## src/rtl/mem_stage.sv

```systemverilog
// Memory-access stage: runs ALU-stage load/store requests against data memory
// over a req/gnt/rvalid handshake and emits a one-cycle writeback record.

package mem_stage_pkg;
    typedef enum logic {
        BYTE = 1'b0,
        WORD = 1'b1
    } access_size_t;
endpackage

module mem_stage
    import mem_stage_pkg::*;
#(
    parameter int DATA_WIDTH     = 32,
    parameter int ADDR_WIDTH     = 32,
    parameter int REGISTER_WIDTH = 5
) (
    input  logic                      clk_i,
    input  logic                      rst_i,

    input  logic                      mem_valid_i,
    input  logic                      mem_is_load_i,
    input  logic                      mem_is_store_i,
    input  logic                      mem_reg_wr_en_i,
    input  logic [DATA_WIDTH-1:0]     mem_alu_result_i,
    input  logic [DATA_WIDTH-1:0]     mem_rs2_data_i,
    input  logic [REGISTER_WIDTH-1:0] mem_wr_reg_i,
    input  access_size_t              mem_access_size_i,
    output logic                      mem_stall_o,

    output logic                      dmem_req_o,
    output logic                      dmem_we_o,
    output logic [ADDR_WIDTH-1:0]     dmem_addr_o,
    output logic [DATA_WIDTH-1:0]     dmem_wdata_o,
    output logic [DATA_WIDTH/8-1:0]   dmem_be_o,
    input  logic                      dmem_gnt_i,
    input  logic                      dmem_rvalid_i,
    input  logic [DATA_WIDTH-1:0]     dmem_rdata_i,

    output logic                      wb_valid_o,
    output logic                      wb_reg_wr_en_o,
    output logic [REGISTER_WIDTH-1:0] wb_wr_reg_o,
    output logic [DATA_WIDTH-1:0]     wb_data_o,
    output logic                      misaligned_o
);

    localparam int BE_WIDTH = DATA_WIDTH / 8;

    localparam logic [1:0] S_IDLE = 2'd0;
    localparam logic [1:0] S_REQ  = 2'd1;
    localparam logic [1:0] S_WAIT = 2'd2;

    logic [1:0]                state;
    logic                      req_is_load;
    logic                      req_is_store;
    logic                      req_reg_wr_en;
    logic [ADDR_WIDTH-1:0]     req_addr;
    logic [DATA_WIDTH-1:0]     req_wdata;
    logic [REGISTER_WIDTH-1:0] req_wr_reg;
    access_size_t              req_size;

    logic [1:0]                req_off;
    logic [BE_WIDTH-1:0]       req_be;
    logic [DATA_WIDTH-1:0]     req_wdata_fmt;
    logic [7:0]                load_byte;
    logic [DATA_WIDTH-1:0]     load_data;
    logic                      new_misaligned;

    assign req_off        = req_addr[1:0];
    assign new_misaligned = (mem_access_size_i == WORD) && (mem_alu_result_i[1:0] != 2'b00);

    always_comb begin
        req_be        = {BE_WIDTH{1'b1}};
        req_wdata_fmt = req_wdata;
        if (req_size == BYTE) begin
            req_be        = BE_WIDTH'(1) << req_off;
            req_wdata_fmt = {BE_WIDTH{req_wdata[7:0]}};
        end
    end

    // Byte loads pick the addressed lane and sign-extend it (LB semantics).
    always_comb begin
        load_byte = dmem_rdata_i[{req_off, 3'b000} +: 8];
        load_data = dmem_rdata_i;
        if (req_size == BYTE) begin
            load_data = {{(DATA_WIDTH-8){load_byte[7]}}, load_byte};
        end
    end

    assign mem_stall_o  = (state != S_IDLE);
    assign dmem_req_o   = (state == S_REQ);
    assign dmem_we_o    = (state == S_REQ) && req_is_store;
    assign dmem_addr_o  = (state == S_REQ) ? {req_addr[ADDR_WIDTH-1:2], 2'b00} : '0;
    assign dmem_wdata_o = (state == S_REQ) ? req_wdata_fmt : '0;
    assign dmem_be_o    = (state == S_REQ) ? req_be : '0;

    always_ff @(posedge clk_i) begin
        if (rst_i) begin
            state          <= S_IDLE;
            req_is_load    <= 1'b0;
            req_is_store   <= 1'b0;
            req_reg_wr_en  <= 1'b0;
            req_addr       <= '0;
            req_wdata      <= '0;
            req_wr_reg     <= '0;
            req_size       <= BYTE;
            wb_valid_o     <= 1'b0;
            wb_reg_wr_en_o <= 1'b0;
            wb_wr_reg_o    <= '0;
            wb_data_o      <= '0;
            misaligned_o   <= 1'b0;
        end else begin
            wb_valid_o     <= 1'b0;
            wb_reg_wr_en_o <= 1'b0;
            misaligned_o   <= 1'b0;
            case (state)
                S_IDLE: begin
                    if (mem_valid_i) begin
                        req_is_load   <= mem_is_load_i;
                        req_is_store  <= mem_is_store_i;
                        req_reg_wr_en <= mem_reg_wr_en_i;
                        req_addr      <= mem_alu_result_i[ADDR_WIDTH-1:0];
                        req_wdata     <= mem_rs2_data_i;
                        req_wr_reg    <= mem_wr_reg_i;
                        req_size      <= mem_access_size_i;
                        // Misaligned words never reach memory; report and retire at once.
                        if (new_misaligned) begin
                            misaligned_o <= 1'b1;
                            wb_valid_o   <= 1'b1;
                            wb_wr_reg_o  <= mem_wr_reg_i;
                            wb_data_o    <= '0;
                        end else begin
                            state <= S_REQ;
                        end
                    end
                end
                S_REQ: begin
                    if (dmem_gnt_i) begin
                        if (req_is_load) begin
                            state <= S_WAIT;
                        end else begin
                            state       <= S_IDLE;
                            wb_valid_o  <= 1'b1;
                            wb_wr_reg_o <= req_wr_reg;
                            wb_data_o   <= '0;
                        end
                    end
                end
                S_WAIT: begin
                    if (dmem_rvalid_i) begin
                        state          <= S_IDLE;
                        wb_valid_o     <= 1'b1;
                        wb_reg_wr_en_o <= req_reg_wr_en;
                        wb_wr_reg_o    <= req_wr_reg;
                        wb_data_o      <= load_data;
                    end
                end
                default: state <= S_IDLE;
            endcase
        end
    end

endmodule

```

## config.mk

```make
export PLATFORM = ihp-sg13g2
export DESIGN_NAME = mem_stage
export DESIGN_NICKNAME = d
export VERILOG_FILES = /design/src/rtl/mem_stage.sv
export SDC_FILE = /design/constraint.sdc
export NUM_CORES = 1
export LEC_CHECK = 0
export ABC_AREA = 1
export BUFFER_PORTS_ARGS = -buffer_cell sg13g2_buf_2
export CAP_MARGIN = 20
export CORE_MARGIN = 25
export CORE_UTILIZATION = 47
export CTS_CLUSTER_DIAMETER = 200
export DETAILED_ROUTE_END_ITERATION = 6
export MAX_ROUTING_LAYER = Metal4
export PLACE_DENSITY_LB_ADDON = 0.15
export SYNTH_ARGS = -nofsm -noshare
export SYNTH_HDL_FRONTEND = slang
export SYNTH_SLANG_ARGS = --single-unit
```

## constraint.sdc

```tcl
create_clock -name clk_i -period 1 [get_ports clk_i]
set_clock_uncertainty 0.1 [all_clocks]
set_input_delay 0.05 -clock clk_i [delete_from_list [all_inputs] [get_ports clk_i]]
set_output_delay 0.05 -clock clk_i [all_outputs]
set_load 0.05 [all_outputs]
```

==> flow_summary.json, run 1 <==
{
  "dp_worst_setup_slack_ns": -0.162,
  "grt_pass1_wl_microns": 61900,
  "drt-metal2-wl_microns": 27200,
  "setup_slack_ns": -0.386,
  "r2r_slack_ns": -0.38,
  "yosys.area.top_type": "dfrbpq_1",
  "relSlewSlack_pct": 89.2,
  "io_pins": 221,
  "clk_pin_slew_worst_paths_ns": 0.03,
  "die_width_microns": 202,
  "final.min_clock_period_ns": 1.39,
  "crit_path_end_kind": "output port",
  "fmax_ghz": 0.721,
  "grt_overflow": 0,
  "whs_endpoint": "req_wdata[13]$_SDFFE_PP0P_",
  "hold_class": "input port to register",
  "antenna_found_initial": 0,
  "clock_path_buffers": 3,
  "p_per_area_mw_per_mm2": 770,
  "synth_cells": 734,
  "hp-start": "mem_rs2_data_i[13]",
  "total_power_w": 0.0168,
  "worstReg2RegStart": "state[0]$_SDFFE_PP0P_",
  "htree_levels": 5,
  "ff2ff_path_depth": 11,
  "drt_iter0_markers": 1437,
  "drv_fanout": 1,
  "cp_max_fo": 8,
  "wl_per_cell_microns": 41.9,
  "synth.most_common_cell": "a21oi_1",
  "routed-wl-metal4_microns": 9770,
  "syn2layout_area_growth_pct": 101,
  "grt_pass1_vias": 7689,
  "ys_seq_area_share_pct": 51.9,
  "rsz0062_at_grt": "yes",
  "cts_num_sinks": 115,
  "required_ns": 0.85,
  "insertion_delay_ns": 0.37,
  "cp_slowest_cell": "dfrbpq_2",
  "power_leakage_nw": 403,
  "synth_area_sq_mm": 0.0109,
  "die_area_sq_mm": 0.0408,
  "dpl.hpwl_microns": 23400,
  "hold_viol_final": 0,
  "route.vias.total": 9225,
  "slowest_delay_ns": 0.18,
  "core_sq_mm": 0.0223,
  "yosys-top-cells-count": "122 x a21oi_1, 115 x dfrbpq_1, 84 x nand2_1, 81 x inv_1, 79 x o21ai_1",
  "grt_max_degree": 17,
  "ys.flop_type": "dfrbpq_1",
  "die-height_microns": 202,
  "drc": 0,
  "cts_buffers": 49,
  "vias_per_cell": 6.73,
  "criticalPathCategory": "register to output port",
  "peakVddDrop_v": 0.0287,
  "cts-root-buf": "buf_8",
  "synth_warnings": 1,
  "slew_viol_final": 0,
  "timing.final.crit_share_pct": 139,
  "reg.largest.list": "req_addr: 32 flops, req_wdata: 32 flops, wb_data_o: 32 flops",
  "violations": "max-fanout violations, negative setup slack",
  "tightest_slew_ns": 0.270,
  "r2r-end": "req_wdata[3]$_SDFFE_PP0P_",
  "outcome": "complete, but fails checks",
  "gp_congestion": 0.707,
  "drv_cap": 0,
  "setup_violations": 183,
  "wl_metal3_microns": 20500,
  "synth_area_leaders": "dfrbpq_1 52%, a21oi_1 10%, o21ai_1 6.6%",
  "start_util_pct": 48.7,
  "routed_wl_microns": 57500,
  "grt_usage_pct": 18.5,
  "fillCellCount": 167,
  "first_pass_iters": 5,
  "cp-start-kind": "register",
  "diodes": 0,
  "io_buffers": 218,
  "min_path_cells": 4,
  "ant_nets": 0,
  "synth_top_area_share_pct": 51.9,
  "ys_ff_latch": 115,
  "syn_avg_cell_area_sq_um": 14.8,
  "layout-drive-gt1-share_pct": 41.8,
  "cts_tree": "built",
  "fin_nets": 1469,
  "n_tap_cell": 0,
  "crit_chain": "inv_2 > nand2_2 > buf_8 > buf_16 > buf_16 > buf_1 > nor2_2 > buf_8",
  "arrival_ns": 1.24,
  "ys_types": 27,
  "rows": 39
}
-- cells in the final DEF (no fill, tap or decap), drive strengths merged, types with 26 or more instances in the layout --
master / n
nand2b: 26
nand2: 107
buf: 459
tiehi: 115
inv: 100
dfrbpq: 115
o21ai: 79
dlygate4sd3: 109
nor2: 57
a21oi: 134
nand3: 55
-- metal layers --
layer,share of wire (%),vias to the layer above,track usage [%]
Metal5,0,-,-
Metal3,36,1100,17.5
Metal2,47,4497,36.5
Metal1,-,3628,-
Metal4,17,0,1.85
-- stage by stage --
step                hold WS, ns  util [%]  instance area [sq um]  setup TNS [ns]  instances
floorplan                0.0495         -                  11800           -6.78        849
global placement          0.114      65.2                  14500           -5.54       1129
detailed placement        0.119      65.2                  14500           -9.45       1129
CTS                       0.119      89.9                  20000          -28.29       1321
global route              0.141      98.0                  21900          -56.92       1370
finish                    0.152      98.0                  21900          -50.56       1370
-- critical path: cells and delay by family (launching register included) --
| kind | cells | cell delay (ns) |
|---|---|---|
| buf+inv | 6 | 0.50 |
| simple gates | 2 | 0.19 |
| flops | 1 | 0.18 |
-- layout make-up --
class	instances	area, sq um	share of cell area (%)
Clock buffer	49	1500	6.88
Clock inverter	13	70.8	0.324
Inverter	87	526	2.41
Multi-Input combinational cell	470	4770	21.8
Sequential cell	115	5640	25.8
Tie cell	117	849	3.89
Timing Repair Buffer	519	8490	38.9
-- power by group --
group,switching (W),internal [W],total (W)
registers,0.000144,0.00657,0.00671
clock network,0.00220,0.00478,0.00698
logic,0.00157,0.00156,0.00313
total,0.00392,0.0129,0.0168
-- worst max-delay path by stage --
stage	startpoint	end	slack (ns)
after CTS	state[1]$_SDFFE_PP0P_	dmem_wdata_o[7]	-0.29
final	state[1]$_SDFFE_PP0P_	dmem_addr_o[5]	-0.39
after global placement	state[0]$_SDFFE_PP0P_	req_wdata[0]$_SDFFE_PP0P_	-0.09
after global routing	state[1]$_SDFFE_PP0P_	dmem_addr_o[5]	-0.43
after detailed placement	req_addr[0]$_SDFFE_PP0P_	wb_data_o[20]$_SDFFE_PP0P_	-0.16
after floorplan	state[1]$_SDFFE_PP0P_	dmem_be_o[1]	-0.11
-- kinds of logic (layout without fill, tap and decap cells) --
group | Yosys count | after routing | synth area share (%)
buffers and inverters | 147 | 668 | 9.84
AOI/OAI and AO/OA | 215 | 215 | 18.6
DFF | 115 | 115 | 51.9
and+or+nand+nor | 255 | 255 | 19.5
other | 2 | 117 | 0.134
-- timing repair --
action | CTS | global route
gates resized for setup | 289 | 148
hold buffers | 109 | 0
endpoints found under the setup margin | 173 | 182
endpoints found under the hold margin | 114 | 0
pin swaps | 38 | 53
setup buffers | 21 | 58
Note: power is estimated with default switching activity, not from simulation.
==> run 2: changes to the inputs <==
==> constraint.sdc (replaced) <==
create_clock -name clk_i -period 1 [get_ports clk_i]
set_clock_uncertainty 0.1 [all_clocks]
set_input_delay 0.15 -clock clk_i [delete_from_list [all_inputs] [get_ports clk_i]]
set_output_delay 0.15 -clock clk_i [all_outputs]
set_load 0.05 [all_outputs]
==> run 2 against run 1 <==
Effect of this change:
- the run still ends with max-fanout violations, negative setup slack unresolved
- worst hold slack got worse by 0.098 ns
- utilization fell by 5.4 points
- fmax fell by 3.8%
- flip-flop and latch count did not move
- largest cell class unchanged
- critical path type unchanged
==> flow_summary.json, run 2 (synthesis results as in run 1) <==
{
  "setup_slack_ns": -0.442,
  "syn2layout_area_growth_pct": 90.1,
  "die-height_microns": 202,
  "cts-root-buf": "buf_8",
  "core_sq_mm": 0.0223,
  "tightest_slew_ns": 0.224,
  "cts_num_sinks": 115,
  "rows": 39,
  "grt_usage_pct": 17.7,
  "antenna_found_initial": 0,
  "clk_pin_slew_worst_paths_ns": 0.03,
  "ant_nets": 0,
  "fin_util_pct": 92.6,
  "slew_viol_final": 0,
  "start_util_pct": 48.7,
  "violations": "max-fanout violations, negative setup slack",
  "route.vias.total": 8004,
  "grt_pass1_vias": 7366,
  "setup_violations": 183,
  "drt-metal2-wl_microns": 24200,
  "hold_viol_final": 0,
  "fin_nets": 1418,
  "final.min_clock_period_ns": 1.44,
  "timing.final.crit_share_pct": 144,
  "r2r_slack_ns": -0.36,
  "cts_buffers": 49,
  "drc": 0,
  "layout-drive-gt1-share_pct": 39.0,
  "p_per_area_mw_per_mm2": 776,
  "dpl.hpwl_microns": 23500,
  "criticalPathCategory": "register to output port",
  "grt_pass1_wl_microns": 58700,
  "diodes": 0,
  "hold_class": "input port to register",
  "whs_endpoint": "req_wdata[31]$_SDFFE_PP0P_",
  "min_path_cells": 4,
  "wl_metal3_microns": 16700,
  "power.share.switching_pct": 21.5,
  "die_area_sq_mm": 0.0408,
  "r2r-end": "req_wdata[0]$_SDFFE_PP0P_",
  "hp-start": "rst_i",
  "reg.largest.list": "req_addr: 32 flops, req_wdata: 32 flops, wb_data_o: 32 flops",
  "gp_congestion": 0.709,
  "crit_path_end_kind": "output port",
  "clock_path_buffers": 3,
  "cts_tree": "built",
  "cp-start-kind": "register",
  "routed_wl_microns": 45200,
  "n_tap_cell": 0,
  "p_sw_w": 0.00344,
  "postPlaceCellArea_sq_mm": 0.0150,
  "clockPowerShare_pct": 42.4,
  "grt_max_degree": 17,
  "first_pass_iters": 5,
  "peakVddDrop_v": 0.00977,
  "relSlewSlack_pct": 91.1,
  "routed-wl-metal4_microns": 4280,
  "final_common_cell": "buf_8",
  "worstReg2RegStart": "state[1]$_SDFFE_PP0P_",
  "insertion_delay_ns": 0.37,
  "grt_overflow": 0,
  "htree_levels": 5,
  "cp_max_fo": 7,
  "outcome": "complete, but fails checks",
  "io_buffers": 218,
  "drv_fanout": 1,
  "ff2ff_path_depth": 11,
  "io_pins": 221,
  "vias_per_cell": 6.07,
  "required_ns": 0.75,
  "hold_ws_ns": 0.0540,
  "arrival_ns": 1.19,
  "top_layer": "Metal4",
  "power_leakage_nw": 401,
  "wl_per_cell_microns": 34.3,
  "rsz0062_at_grt": "yes",
  "fmax_ghz": 0.694,
  "comb_power_share_pct": 15.9,
  "drt_iter0_markers": 774,
  "seqPwrFrac_pct": 41.6,
  "p_int_w": 0.0126,
  "fin_area_sq_mm": 0.0206,
  "layout_common_cells": "165 x buf_8, 139 x buf_2, 115 x tiehi, 109 x dfrbpq_1, 105 x dlygate4sd3_1",
  "die_width_microns": 202,
  "drv_cap": 0
}
-- run 2: changes by cell type in the layout (fill, tap and decap cells not counted), sizes merged --
cell | before | now
dlygate4sd3 | 109 | 105
buf | 459 | 412
-- run 2: power groups by stage --
stage / logic (W) / registers (W) / clock network [W]
2_1_floorplan: 0.000919 / 0.00672 / 0
3_3_place_gp: 0.00160 / 0.00669 / 0
3_5_place_dp: 0.00162 / 0.00669 / 0
4_1_cts: 0.00222 / 0.00665 / 0.00671
5_1_grt: 0.00266 / 0.00669 / 0.00702
6_report: 0.00255 / 0.00667 / 0.00680
-- run 2: how the worst max path moves through the flow --
stage,endpoint,from,slack (ns),depth (start not counted)
after floorplan,wb_data_o[12]$_SDFFE_PP0P_,state[0]$_SDFFE_PP0P_,-0.09,11
after global placement,req_wdata[5]$_SDFFE_PP0P_,state[0]$_SDFFE_PP0P_,-0.12,8
after detailed placement,req_wdata[8]$_SDFFE_PP0P_,state[0]$_SDFFE_PP0P_,-0.14,7
after CTS,dmem_addr_o[29],state[1]$_SDFFE_PP0P_,-0.39,7
after global routing,dmem_addr_o[19],state[0]$_SDFFE_PP0P_,-0.49,6
final,dmem_addr_o[19],state[1]$_SDFFE_PP0P_,-0.44,7
-- run 2: worst max-delay path, stage by stage, from the launching register on --
cell,delay [ns]
dfrbpq_2,0.19
inv_2,0.03
nand2_2,0.10
buf_8,0.11
buf_16,0.08
buf_16,0.08
nor2_2,0.11
buf_8,0.12
-- run 2: final cells by class --
class / count / area, sq um
tie: 117 / 849
clock inverter: 13 / 70.8
sequential: 115 / 5640
inverter: 87 / 521
clock buffer: 49 / 1500
multi-input combinational: 470 / 4550
timing repair buffer: 468 / 7500
fill: 488 / 1650
-- run 2: metrics by stage --
step / total power (W) / cells / TNS, ns / setup slack [ns]
2_1_floorplan: 0.00763 / 849 / -2.85 / -0.0942
3_3_place_gp: 0.00829 / 1136 / -10.80 / -0.117
3_5_place_dp: 0.00831 / 1136 / -13.62 / -0.143
4_1_cts: 0.0156 / 1311 / -42.19 / -0.391
5_1_grt: 0.0164 / 1319 / -64.05 / -0.490
6_report: 0.0160 / 1319 / -55.07 / -0.442
-- run 2: metal layers --
layer	vias up	global-route usage [%]
Metal5	-	-
Metal4	0	0.762
Metal3	577	16.8
Metal2	3900	35.7
Metal1	3527	-
-- run 2: repair_timing --
action	in CTS	in global routing
pin swaps	14	21
setup buffers	8	8
gates resized for setup	214	80
setup endpoints to repair	183	215
hold buffers	105	0
hold endpoints to repair	111	0
gates cloned	0	0
